<file path="config.mk">
export PLATFORM = ihp-sg13g2
export DESIGN_NAME = hicore_irq_cond
export DESIGN_NICKNAME = d
export VERILOG_FILES = /design/src/rtl/hicore_irq_cond.sv
export SDC_FILE = /design/constraint.sdc
export NUM_CORES = 1
export LEC_CHECK = 0
export CAP_MARGIN = 20
export CORE_MARGIN = 35
export CORE_UTILIZATION = 50
export CTS_CLUSTER_SIZE = 5
export DETAILED_ROUTE_END_ITERATION = 8
export DONT_BUFFER_PORTS = 1
export PLACE_DENSITY = 0.73
export SLEW_MARGIN = 25
export SYNTH_ARGS = -nofsm -noshare
export SYNTH_HDL_FRONTEND = slang
export SYNTH_SLANG_ARGS = --single-unit
export TNS_END_PERCENT = 1
</file>
<file path="constraint.sdc">
create_clock -name clk -period 0.9 [get_ports clk]
set_input_delay 0.045 -clock clk [delete_from_list [all_inputs] [get_ports clk]]
set_output_delay 0.045 -clock clk [all_outputs]
set_load 0.02 [all_outputs]
</file>
<file path="src/rtl/hicore_irq_cond.sv">
// hicore_irq_cond -- external interrupt conditioner in front of the PLIC.
//
// Each raw asynchronous line passes through a 2-flop synchroniser, an
// optional glitch filter, a polarity select and a level / rising-edge
// capture stage. A small ICB slave holds the configuration.
//
// Build option: define HICORE_IRQ_COND_FILT_EN to include the glitch filter.
// Without it the filter is bypassed, and the FILT register reads 0 and
// ignores writes.
//
// Ports:
//   clk, rst_n           core clock, asynchronous active-low reset
//   icb_cmd_*            ICB command channel (addr[4:2] decoded, wmask[0] used)
//   icb_rsp_*            ICB response channel (one outstanding transaction)
//   irq_in               raw asynchronous interrupt lines
//   irq_out              conditioned interrupt levels to the PLIC
//
// Register map (word offsets):
//   0x00 MODE  0 = level, 1 = rising edge
//   0x04 POL   1 = invert input
//   0x08 FILT  shared filter threshold, bits [FILT_W-1:0]
//   0x0C PEND  pending bits, write 1 to clear
//   0x10 RAW   filtered value before polarity (read-only)
//   0x14-0x1C  unmapped: read 0, writes ignored, rsp_err = 1
module hicore_irq_cond #(
  parameter int IRQ_NUM = 3,
  parameter int FILT_W  = 4,
  parameter int ADDR_W  = 32,
  parameter int DATA_W  = 32
) (
  input  logic                  clk,
  input  logic                  rst_n,
  input  logic                  icb_cmd_valid,
  output logic                  icb_cmd_ready,
  input  logic                  icb_cmd_read,
  input  logic [ADDR_W-1:0]     icb_cmd_addr,
  input  logic [DATA_W-1:0]     icb_cmd_wdata,
  input  logic [DATA_W/8-1:0]   icb_cmd_wmask,
  output logic                  icb_rsp_valid,
  input  logic                  icb_rsp_ready,
  output logic [DATA_W-1:0]     icb_rsp_rdata,
  output logic                  icb_rsp_err,
  input  logic [IRQ_NUM-1:0]    irq_in,
  output logic [IRQ_NUM-1:0]    irq_out
);

  // ICB decode
  logic              cmd_accept;
  logic              wr_en;
  logic [2:0]        off;
  logic [DATA_W-1:0] rd_data;
  logic              addr_err;

  logic              rsp_valid_q, rsp_valid_d;
  logic [DATA_W-1:0] rsp_rdata_q, rsp_rdata_d;
  logic              rsp_err_q, rsp_err_d;

  // Configuration and condition state
  logic [IRQ_NUM-1:0] mode_q, mode_d;
  logic [IRQ_NUM-1:0] pol_q, pol_d;
  logic [IRQ_NUM-1:0] pend_q, pend_d;
  logic [IRQ_NUM-1:0] lvl_q;
  logic [IRQ_NUM-1:0] pd_q;
  logic [IRQ_NUM-1:0] s1_q, s2_q;
  logic [IRQ_NUM-1:0] filt_val;
  logic [IRQ_NUM-1:0] pol_val;
  logic [IRQ_NUM-1:0] rise;
  logic [IRQ_NUM-1:0] clr;

  // Address and data bits outside the decoded fields are intentionally ignored.
  logic unused_ok;
  assign unused_ok = ^{icb_cmd_addr, icb_cmd_wdata, icb_cmd_wmask};

  assign icb_cmd_ready = ~rsp_valid_q | icb_rsp_ready;
  assign cmd_accept    = icb_cmd_valid & icb_cmd_ready;
  assign wr_en         = cmd_accept & ~icb_cmd_read & icb_cmd_wmask[0];
  assign off           = icb_cmd_addr[4:2];

  assign icb_rsp_valid = rsp_valid_q;
  assign icb_rsp_rdata = rsp_rdata_q;
  assign icb_rsp_err   = rsp_err_q;

  // Synchroniser
  always_ff @(posedge clk or negedge rst_n) begin
    if (!rst_n) begin
      s1_q <= '0;
      s2_q <= '0;
    end else begin
      s1_q <= irq_in;
      s2_q <= s1_q;
    end
  end

`ifdef HICORE_IRQ_COND_FILT_EN
  logic [FILT_W-1:0]  filt_q, filt_d;
  logic [FILT_W-1:0]  cnt_q [IRQ_NUM];
  logic [FILT_W-1:0]  cnt_d [IRQ_NUM];
  logic [IRQ_NUM-1:0] f_q, f_d;

  // A change is accepted once it has been seen FILT+1 consecutive cycles.
  // The >= compare lets a lowered threshold take effect at once.
  always_comb begin
    f_d = f_q;
    for (int i = 0; i < IRQ_NUM; i++) begin
      cnt_d[i] = '0;
      if (s2_q[i] != f_q[i]) begin
        if (cnt_q[i] >= filt_q) begin
          f_d[i] = s2_q[i];
        end else begin
          cnt_d[i] = cnt_q[i] + 1'b1;
        end
      end
    end
  end

  always_comb begin
    filt_d = filt_q;
    if (wr_en && off == 3'd2) begin
      filt_d = icb_cmd_wdata[FILT_W-1:0];
    end
  end

  always_ff @(posedge clk or negedge rst_n) begin
    if (!rst_n) begin
      f_q    <= '0;
      filt_q <= '0;
      for (int i = 0; i < IRQ_NUM; i++) begin
        cnt_q[i] <= '0;
      end
    end else begin
      f_q    <= f_d;
      filt_q <= filt_d;
      for (int i = 0; i < IRQ_NUM; i++) begin
        cnt_q[i] <= cnt_d[i];
      end
    end
  end

  assign filt_val = f_q;
`else
  assign filt_val = s2_q;
`endif

  assign pol_val = filt_val ^ pol_q;
  assign rise    = pol_val & ~pd_q;
  assign clr     = (wr_en && off == 3'd3) ? icb_cmd_wdata[IRQ_NUM-1:0] : '0;

  // A new rise beats a simultaneous write-1-clear; level-mode bits stay clear.
  always_comb begin
    mode_d = mode_q;
    pol_d  = pol_q;
    pend_d = mode_q & ((pend_q & ~clr) | rise);
    if (wr_en && off == 3'd0) mode_d = icb_cmd_wdata[IRQ_NUM-1:0];
    if (wr_en && off == 3'd1) pol_d  = icb_cmd_wdata[IRQ_NUM-1:0];
  end

  always_ff @(posedge clk or negedge rst_n) begin
    if (!rst_n) begin
      mode_q <= '0;
      pol_q  <= '0;
      pend_q <= '0;
      lvl_q  <= '0;
      pd_q   <= '0;
    end else begin
      mode_q <= mode_d;
      pol_q  <= pol_d;
      pend_q <= pend_d;
      lvl_q  <= pol_val;
      pd_q   <= pol_val;
    end
  end

  assign irq_out = (mode_q & pend_q) | (~mode_q & lvl_q);

  // Read mux
  always_comb begin
    rd_data  = '0;
    addr_err = 1'b0;
    case (off)
      3'd0: rd_data[IRQ_NUM-1:0] = mode_q;
      3'd1: rd_data[IRQ_NUM-1:0] = pol_q;
      3'd2: begin
`ifdef HICORE_IRQ_COND_FILT_EN
        rd_data[FILT_W-1:0] = filt_q;
`endif
      end
      3'd3: rd_data[IRQ_NUM-1:0] = pend_q;
      3'd4: rd_data[IRQ_NUM-1:0] = filt_val;
      default: addr_err = 1'b1;
    endcase
  end

  // Response holds until the requester takes it.
  always_comb begin
    rsp_valid_d = rsp_valid_q;
    rsp_rdata_d = rsp_rdata_q;
    rsp_err_d   = rsp_err_q;
    if (cmd_accept) begin
      rsp_valid_d = 1'b1;
      rsp_rdata_d = icb_cmd_read ? rd_data : '0;
      rsp_err_d   = addr_err;
    end else if (icb_rsp_ready) begin
      rsp_valid_d = 1'b0;
    end
  end

  always_ff @(posedge clk or negedge rst_n) begin
    if (!rst_n) begin
      rsp_valid_q <= 1'b0;
      rsp_rdata_q <= '0;
      rsp_err_q   <= 1'b0;
    end else begin
      rsp_valid_q <= rsp_valid_d;
      rsp_rdata_q <= rsp_rdata_d;
      rsp_err_q   <= rsp_err_d;
    end
  end

endmodule

</file>
==> results of run 1 <==
==> timing repair <==
action                     4_1_cts  5_1_grt
setup buffers                    1        1
pin swaps                        3        3
setup endpoints to repair        9        6
resized for setup                1        1
cloned                           0        0
hold buffers                    11        0
hold endpoints to repair        40        0
==> state kept, by name, summed over array words and instances, names as in the netlist <==
register / count
pend_q: 3
icb_rsp_rdata: 3
icb_rsp_err: 1
icb_rsp_valid: 1
mode_q: 3
filt_val: 3
s1_q: 3
pd_q: 3
pol_q: 3
==> logic make-up after synthesis <==
| group | count (synthesis) | synth area share (%) |
|---|---|---|
| other | 1 | 0.338 |
| buffers and inverters | 36 | 14.3 |
| muxes | 8 | 6.85 |
| and+or+nand+nor | 39 | 16.8 |
| xor gates and xnor gates | 3 | 2.03 |
| DFF | 23 | 52.5 |
| AOI/OAI and AO/OA | 16 | 7.18 |
==> area by class of cell <==
cell class	instances	area (um^2)
fillers	206	1560
flip-flops and latches	23	1130
multi-input cells	66	708
repair buffers	20	261
tie cells	29	210
clock buffers	5	45.4
inverters	5	27.2
clock inverters	1	5.44
==> worst max-delay path by stage <==
| stage | endpoint | slack, ns | depth (start not counted) | start |
|---|---|---|---|---|
| floorplan | icb_rsp_rdata[2] | 0.02 | 5 | icb_rsp_valid |
| global placement | mode_q[1] | -0.06 | 4 | icb_rsp_valid |
| detailed placement | mode_q[0] | -0.09 | 4 | icb_rsp_valid |
| CTS | pol_q[0] | -0.03 | 4 | icb_rsp_valid |
| global route | pend_q[1] | -0.04 | 5 | icb_rsp_valid |
| finish | pend_q[1] | 0.03 | 5 | icb_rsp_valid |
==> worst max-delay path, stage by stage, from the launching register on <==
cell and delay [ns]:
dfrbpq_1 0.19, nor2b_2 0.09, buf_2 0.08, nor4_2 0.19
a21oi_1 0.11, nand2b_1 0.09
==> power groups by stage <==
stage                     Clock [mW]  Combinational (mW)  Sequential (mW)
final                          0.321               0.296             1.56
after floorplan                    0               0.243             1.57
after CTS                      0.335               0.283             1.57
after detailed placement           0               0.234             1.59
after global placement             0               0.229             1.59
after global routing           0.377               0.327             1.57
==> layout by cell type (no fill, tap or decap), types with 4 or more instances in the layout <==
master,Yosys,final
inv_1,5,6
buf_1,29,6
o21ai_1,8,8
tielo,1,29
nor2b_1,10,9
dfrbpq_1,23,23
buf_2,0,6
mux2_1,7,7
nand2_1,10,10
dlygate4sd3_1,0,11
nand2b_1,4,4
a22oi_1,5,5
==> per-layer routing <==
layer   vias up  wire (um)
Metal1      421          -
Metal2      365       2450
Metal3       17       2240
Metal4        0         67
Metal5        -          0
==> through the flow <==
| stage | power, mW | utilization (%) | hold slack [ns] | worst slack [ns] |
|---|---|---|---|---|
| 6_report | 2.18 | 60.4 | 0.0187 | 0.0296 |
| 5_1_grt | 2.27 | 60.4 | 0.00102 | -0.0363 |
| 4_1_cts | 2.18 | 59.2 | 0.00874 | -0.0250 |
| 3_5_place_dp | 1.82 | 52.9 | 0.0776 | -0.0853 |
| 3_3_place_gp | 1.82 | 52.9 | 0.0776 | -0.0605 |
| 2_1_floorplan | 1.82 | - | 0.0772 | 0.0242 |
==> flow_summary.yaml, run 1 <==
synth:
  yosys-top-cells-count: "buf_1, dfrbpq_1, nand2_1, nor2b_1, o21ai_1"
  yosysMostFrequentCell: "buf_1"
  syn_area_um2: 2140
  yosysWarnings: 1
  synth.distinct_cells: 23
  synth_top_area_share_pct: 52.5
  syn-instance-count: 126
  synth.area.top_cells: "dfrbpq_1, buf_1, mux2_1"
  ys.flop_type: "dfrbpq_1"
  synth_top_area_cell: "dfrbpq_1"
  syn_area_per_cell_um2: 17.0
  yosysSeqAreaShare_pct: 52.5
  synth-seq-cells: 23
power_and_ir_drop:
  combinationalPowerShare_pct: 13.6
  static-leakage-power_nw: 111
  peakVddDrop_uv: 5990
  p_sw_uw: 438
  seqPwrFrac_pct: 71.7
  swShare_pct: 20.1
  pwr-share-clk_pct: 14.7
  power_density_nw_per_um2: 915
  internal_power_mw: 1.74
drt:
  routed_wl_um: 4750
  postRouteAntennaNets: 0
  firstDrtPassIters: 4
  wl_per_cell_um: 31.9
  drc: 0
  drt_iter0_drc: 45
  vias: 803
  viasPerCell: 5.39
global_routing:
  use_metal4_pct: 0
  gr-max-usage-layer: "Metal2"
  antenna_found_initial: 0
  use_metal2_pct: 8.02
  groute.usage.overall_pct: 3.47
  grt_pass1_wl_um: 6510
  use_metal3_pct: 6.04
  grt_max_degree: 24
  overflow: 0
  grt_pass1_vias: 849
clock_tree:
  cts.sinks: 23
  cts_made_buffers: 5
  cts_tree: "built"
  clockBufferDepth: 2
  cts_root_buf: "buf_2"
  clk_pin_slew_ns: 0.07
  clk_latency_ns: 0.20
  htreeDepth: 2
timing:
  drv_slew: 0
  fin_crit_sh_pct: 96.7
  slew_headroom_pct: 87.6
  fin_skew_ns: 0.00479
  setup-tns-final_ns: 0
  finalHoldViolations: 0
  rsz0062_at_grt: "true"
  drv_fanout: 0
  setup_viol: 0
  layout_min_cycle_time_ns: 0.870
  worst_pin_slew_ns: 0.311
  fmax_mhz: 1150
die:
  placementRows: 16
  start_util_pct: 54.3
  fp.dieH_um: 135
  die_area_um2: 18400
  die_w_um: 135
  n_tap_cell: 0
  io_pins: 114
  design.core.area_um2: 3950
worst_setup_path:
  path_max_fanout: 3
  r2r_start: "icb_rsp_valid"
  crit_type: "reg -> reg"
  start_kind: "register"
  cp-end-kind: "register"
  required_ns: 0.99
  r2r_cells: 5
  r2r_slack_ns: 0.03
  regToRegEndpoint: "pend_q[1]"
  crit_arrival_ns: 0.96
min_path:
  min_to: "icb_rsp_err"
  hold_path_class: "in -> reg"
  hold_start: "icb_cmd_valid"
  hold_depth: 2
cells_and_area:
  layout-drive-gt1-share_pct: 9.40
  final_cell_area_um2: 2380
  diodes: 0
  synthToLayoutAreaGrowth_pct: 11.2
  layout.nets: 226
  layout.cells.non_filler: 149
job:
  max_cap_violations: 0
placed_design:
  numPortBuffers: 0
  placedCellCount: 126
  hpwl_um: 3730
  placed_area_um2: 2090
  globalplace.congestion: 0.540
outcome:
  status: "finished clean"
Power figures use the tool's default switching activity.
==> inputs of run 2 (changes only) <==
Settings changed: CELL_PAD_IN_SITES_DETAIL_PLACEMENT set to 0, CELL_PAD_IN_SITES_GLOBAL_PLACEMENT set to 1, CORE_UTILIZATION 50 to 43, PLACE_DENSITY 0.73 to 0.85.
==> run 2 against run 1 <==
  * Final area grew 0.38%
  * Largest power group unchanged
  * Worst hold slack lost 0.0075 ns
  * First-iteration DRC count grew 13%
  * Worst setup slack gained 0.0082 ns
  * Sequential share of layout area shrank 0.18 points
  * Clock power grew 35%
  * Clock skew shrank 0.0012 ns
==> flow_summary.yaml, run 2 (same netlist as run 1, synthesis figures left out) <==
outcome:
  status: "finished clean"
timing:
  worst_slack_ns: 0.0378
  layout_min_cycle_time_ns: 0.862
  fin_crit_sh_pct: 95.8
  rsz0062_at_grt: "true"
  drv_slew: 0
  finalHoldViolations: 0
  setup_viol: 0
  slew_headroom_pct: 88.4
  fin_skew_ns: 0.00362
  drv_fanout: 0
  fmax_mhz: 1160
  worst_pin_slew_ns: 0.292
  worst_hold_slack_ns: 0.0112
drt:
  drt_iter0_drc: 51
  drc: 0
  wl_per_cell_um: 32.7
  vias: 759
  routed_wl_um: 4830
  metal4RoutedLength_um: 7
  firstDrtPassIters: 4
  postRouteAntennaNets: 0
  metal2_length_um: 2470
  metal3_length_um: 2350
  viasPerCell: 5.13
power_and_ir_drop:
  seqPwrFrac_pct: 68.5
  internal_power_mw: 1.84
  static-leakage-power_nw: 149
  power_mw: 2.29
  p_sw_uw: 451
  swShare_pct: 19.7
  power_density_nw_per_um2: 958
  combinationalPowerShare_pct: 12.7
  pwr-share-clk_pct: 18.8
  peakVddDrop_uv: 7120
placed_design:
  hpwl_um: 3770
  numPortBuffers: 0
  globalplace.congestion: 0.524
  dp_slack_ns: -0.0657
worst_setup_path:
  crit_type: "reg -> reg"
  cp-end-kind: "register"
  path_max_fanout: 3
  slowest_delay_ns: 0.20
  crit_chain: "nor2b_2 -> buf_1 -> nor4_2 -> a21oi_1 -> nand2b_1"
  cp_slowest_cell: "nor4_2"
  start_kind: "register"
  path_buf_inv: 1
  crit_arrival_ns: 0.94
  crit_family: "simple AND/OR/NAND/NOR gates"
  required_ns: 0.98
die:
  die_area_um2: 19800
  design.core.area_um2: 4530
  n_tap_cell: 0
  start_util_pct: 47.3
  fp.dieH_um: 141
  die_w_um: 141
  io_pins: 114
  placementRows: 17
clock_tree:
  cts_root_buf: "buf_4"
  clk_latency_ns: 0.19
  htreeDepth: 2
  cts_tree: "built"
  clk_pin_slew_ns: 0.04
  cts.sinks: 23
  cts_made_buffers: 5
  clockBufferDepth: 2
global_routing:
  overflow: 0
  antenna_found_initial: 0
  grt_pass1_vias: 822
  grt_max_degree: 24
  grt_pass1_wl_um: 6680
  groute.usage.overall_pct: 3.27
job:
  max_cap_violations: 0
cells_and_area:
  fillers: 241
  layout.nets: 225
  diodes: 0
  final_common_cell: "tielo"
  mostFrequentLayoutCells: "tielo, dfrbpq_1, nand2_1, dlygate4sd3_1, nor2b_1"
  layout-drive-gt1-share_pct: 8.78
  synthToLayoutAreaGrowth_pct: 11.6
  multiInputGateArea_um2: 708
  regArea_um2: 1130
min_path:
  hold_path_class: "in -> reg"
## run 2: cell count changes in the layout (fill, tap and decap cells not counted), sizes merged
| cell | change |
|---|---|
| dlygate4sd3 | -1 |
## run 2: final timing paths
| check | start | end | slack [ns] | cells after the start |
|---|---|---|---|---|
| worst max-delay path | icb_rsp_valid | pend_q[1] | 0.04 | 5 |
| worst min-delay path | icb_cmd_addr[2] | icb_rsp_err | 0.01 | 2 |
| worst max register to register | icb_rsp_valid | pend_q[1] | 0.04 | 5 |
| worst min register to register | s1_q[0] | filt_val[0] | 0.20 | 0 |
| max in group asynchronous | rst_n | icb_rsp_rdata[0] | 0.18 | 3 |
| min in group asynchronous | rst_n | icb_rsp_valid | 0.44 | 2 |
## run 2: worst reg2reg max path, delay by kind of cell, from the launching register on
kind	cells	stage delay, ns
buffers and inverters	1	0.07
AO/OA/AOI/OAI	1	0.12
AND/OR/NAND/NOR	3	0.38
flip-flops	1	0.18
## run 2: timing repair
action | CTS | global route
pin swaps | 3 | 1
setup buffers | 1 | 1
resized for setup | 1 | 0
endpoints found under the hold margin | 40 | 0
setup endpoints to repair | 9 | 4
hold buffers | 10 | 0
## run 2: power by group through the flow
stage	Clock, mW	Sequential (mW)	Combinational [mW]
after global placement	0	1.59	0.230
after global routing	0.485	1.58	0.323
final	0.432	1.57	0.290
after detailed placement	0	1.59	0.233
after floorplan	0	1.57	0.243
after CTS	0.450	1.57	0.279
## run 2: layout make-up
type / count / area share [%]
clock inverter: 1 / 0.227
inverter: 5 / 1.14
tie: 29 / 8.79
multi-input combinational: 66 / 29.6
clock buffer: 5 / 3.03
sequential: 23 / 47.1
timing repair buffer: 19 / 10.2
## run 2: per-layer routing
layer	part of all wire (%)	global-route usage, %	up-vias
Metal4	0.14	0	0
Metal2	51	7.38	334
Metal3	49	5.86	2
Metal5	0	0	-
Metal1	-	-	423
## run 2: per-stage QoR
stage          setup TNS (ns)  utilization [%]  cells  cell area, um^2
3_3_place_gp           -0.265             46.1    126             2090
6_report                    0             52.8    148             2390
2_1_floorplan               0                -    154             2350
3_5_place_dp           -0.316             46.1    126             2090
5_1_grt               -0.0128             52.8    148             2390
4_1_cts                 -1.07             51.8    143             2350
==> inputs of run 3 (changes only) <==
--- a/config.mk
+++ b/config.mk
@@ -16,2 +16,3 @@
 export PLACE_DENSITY = 0.85
+export SETUP_SLACK_MARGIN = 0.2
 export SLEW_MARGIN = 25
--- a/constraint.sdc
+++ b/constraint.sdc
@@ -3,2 +3,2 @@
 set_output_delay 0.045 -clock clk [all_outputs]
-set_load 0.02 [all_outputs]
+set_load 0.05 [all_outputs]
==> run 3 against run 2 <==
  * The flow now finishes with violations (negative hold slack)
  * Clock skew down 0.0012 ns
  * Final area is 0.15% lower
  * Sequential share of layout area is 0.15 points higher
  * Global-route usage is 0.13 points lower
  * Largest power group unchanged
  * Power is 5.8% higher
  * First-iteration DRC count decreased by 14%
  * Sequential power about the same
  * Combinational power up 51%
  * Clock power is 0.9% lower
==> flow_summary.yaml, run 3 (same netlist as run 1, synthesis figures left out) <==
die:
  io_pins: 114
  die_w_um: 141
  design.core.area_um2: 4530
  n_tap_cell: 0
  fp.dieH_um: 141
  placementRows: 17
  start_util_pct: 47.3
  die_area_um2: 19800
cells_and_area:
  final_cell_area_um2: 2390
  mostFrequentLayoutCells: "tielo, dfrbpq_1, nand2_1"
  diodes: 0
  layout.nets: 226
  layout.cells.non_filler: 149
  fin_util_pct: 52.7
  final_common_cell: "tielo"
  layout-drive-gt1-share_pct: 12.1
  synthToLayoutAreaGrowth_pct: 11.4
  fillers: 237
drt:
  wl_per_cell_um: 31.1
  viasPerCell: 5.17
  drc: 0
  routed_wl_um: 4630
  firstDrtPassIters: 3
  vias: 771
  drt_iter0_drc: 44
  postRouteAntennaNets: 0
global_routing:
  overflow: 0
  antenna_found_initial: 0
  grt_max_degree: 24
  grt_pass1_vias: 847
  groute.usage.overall_pct: 3.15
  grt_pass1_wl_um: 6410
timing:
  drv_slew: 0
  layout_min_cycle_time_ns: 0.840
  slew_headroom_pct: 90.0
  setup-tns-final_ns: 0
  setup_viol: 0
  fin_crit_sh_pct: 93.3
  fmax_mhz: 1190
  fin_skew_ns: 0.00246
  drv_fanout: 0
  worst_hold_slack_ns: -0.0486
  finalHoldViolations: 23
  worst_pin_slew_ns: 0.251
  rsz0062_at_grt: "true"
power_and_ir_drop:
  peakVddDrop_uv: 6840
  static-leakage-power_nw: 149
  power_mw: 2.43
  power_density_nw_per_um2: 1020
clock_tree:
  cts.sinks: 23
  cts_root_buf: "buf_4"
  cts_made_buffers: 5
  cts_setup_buffers: 0
  clockBufferDepth: 2
  cts_hold_buffers: 9
  clk_pin_slew_ns: 0.04
  htreeDepth: 2
  cts_tree: "built"
  clk_latency_ns: 0.19
placed_design:
  placedCellCount: 134
  hpwl_um: 3780
  numPortBuffers: 0
  placed_area_um2: 2160
  globalplace.congestion: 0.524
worst_setup_path:
  crit_type: "reg -> reg"
  r2r_cells: 5
  crit_arrival_ns: 0.92
  cp-end-kind: "register"
  start_kind: "register"
  r2r_slack_ns: 0.06
  regToRegEndpoint: "mode_q[0]"
  r2r_start: "icb_rsp_valid"
  path_max_fanout: 3
  required_ns: 0.98
min_path:
  hold_path_class: "in -> async"
outcome:
  status: "finished with violations"
  violations: "negative hold slack"
job:
  max_cap_violations: 0
==> run 3: through the flow <==
step | hold WS [ns] | setup WS [ns]
finish | -0.0486 | 0.0601
detailed placement | 0.0776 | 0.0473
global route | -0.0561 | 0.0164
CTS | -0.0423 | 0.0700
global placement | 0.0776 | 0.0549
floorplan | 0.0772 | 0.00576
==> run 3: what timing repair did <==
action / 4_1_cts / 5_1_grt
endpoints found under the hold margin: 38 / 23
endpoints found under the setup margin: 17 / 17
pin swaps: 1 / 0
gates resized for setup: 5 / 0
==> run 3: area by class of cell <==
type	instances	area [um^2]	share of cell area [%]
flip-flops and latches	23	1130	47.2
multi-input cells	66	708	29.6
repair buffers	20	236	9.87
tie cells	29	210	8.81
clock buffers	5	72.6	3.04
inverters	5	29.0	1.21
clock inverters	1	5.44	0.228
==> run 3: critical path, cell delays in order (launching register included) <==
cell	delay [ns]
dfrbpq_2	0.19
nor2b_2	0.10
nor2_2	0.07
nand4_1	0.10
buf_2	0.13
mux2_1	0.14
==> run 3: how the worst max path moves through the flow <==
stage / startpoint / to / slack (ns) / cells after the start
after floorplan: icb_rsp_valid / mode_q[1] / 0.006 / 4
after global placement: icb_rsp_valid / mode_q[2] / 0.05 / 5
after detailed placement: icb_rsp_valid / mode_q[2] / 0.05 / 5
after CTS: icb_rsp_valid / pol_q[2] / 0.07 / 5
after global routing: icb_rsp_valid / mode_q[0] / 0.02 / 5
final: icb_rsp_valid / mode_q[0] / 0.06 / 5
==> run 3: power by group <==
part	switching (mW)	internal, mW
registers	0.0450	1.52
clock network	0.219	0.208
logic	0.302	0.135
total	0.567	1.86
==> run 3: layer usage <==
layer | vias to the layer above | share of wire (%) | wire (um) | track usage, %
Metal1 | 422 | - | - | -
Metal4 | 0 | 0.39 | 18 | 0
Metal5 | - | 0 | 0 | 0
Metal3 | 7 | 49 | 2260 | 5.86
Metal2 | 342 | 51 | 2360 | 6.79
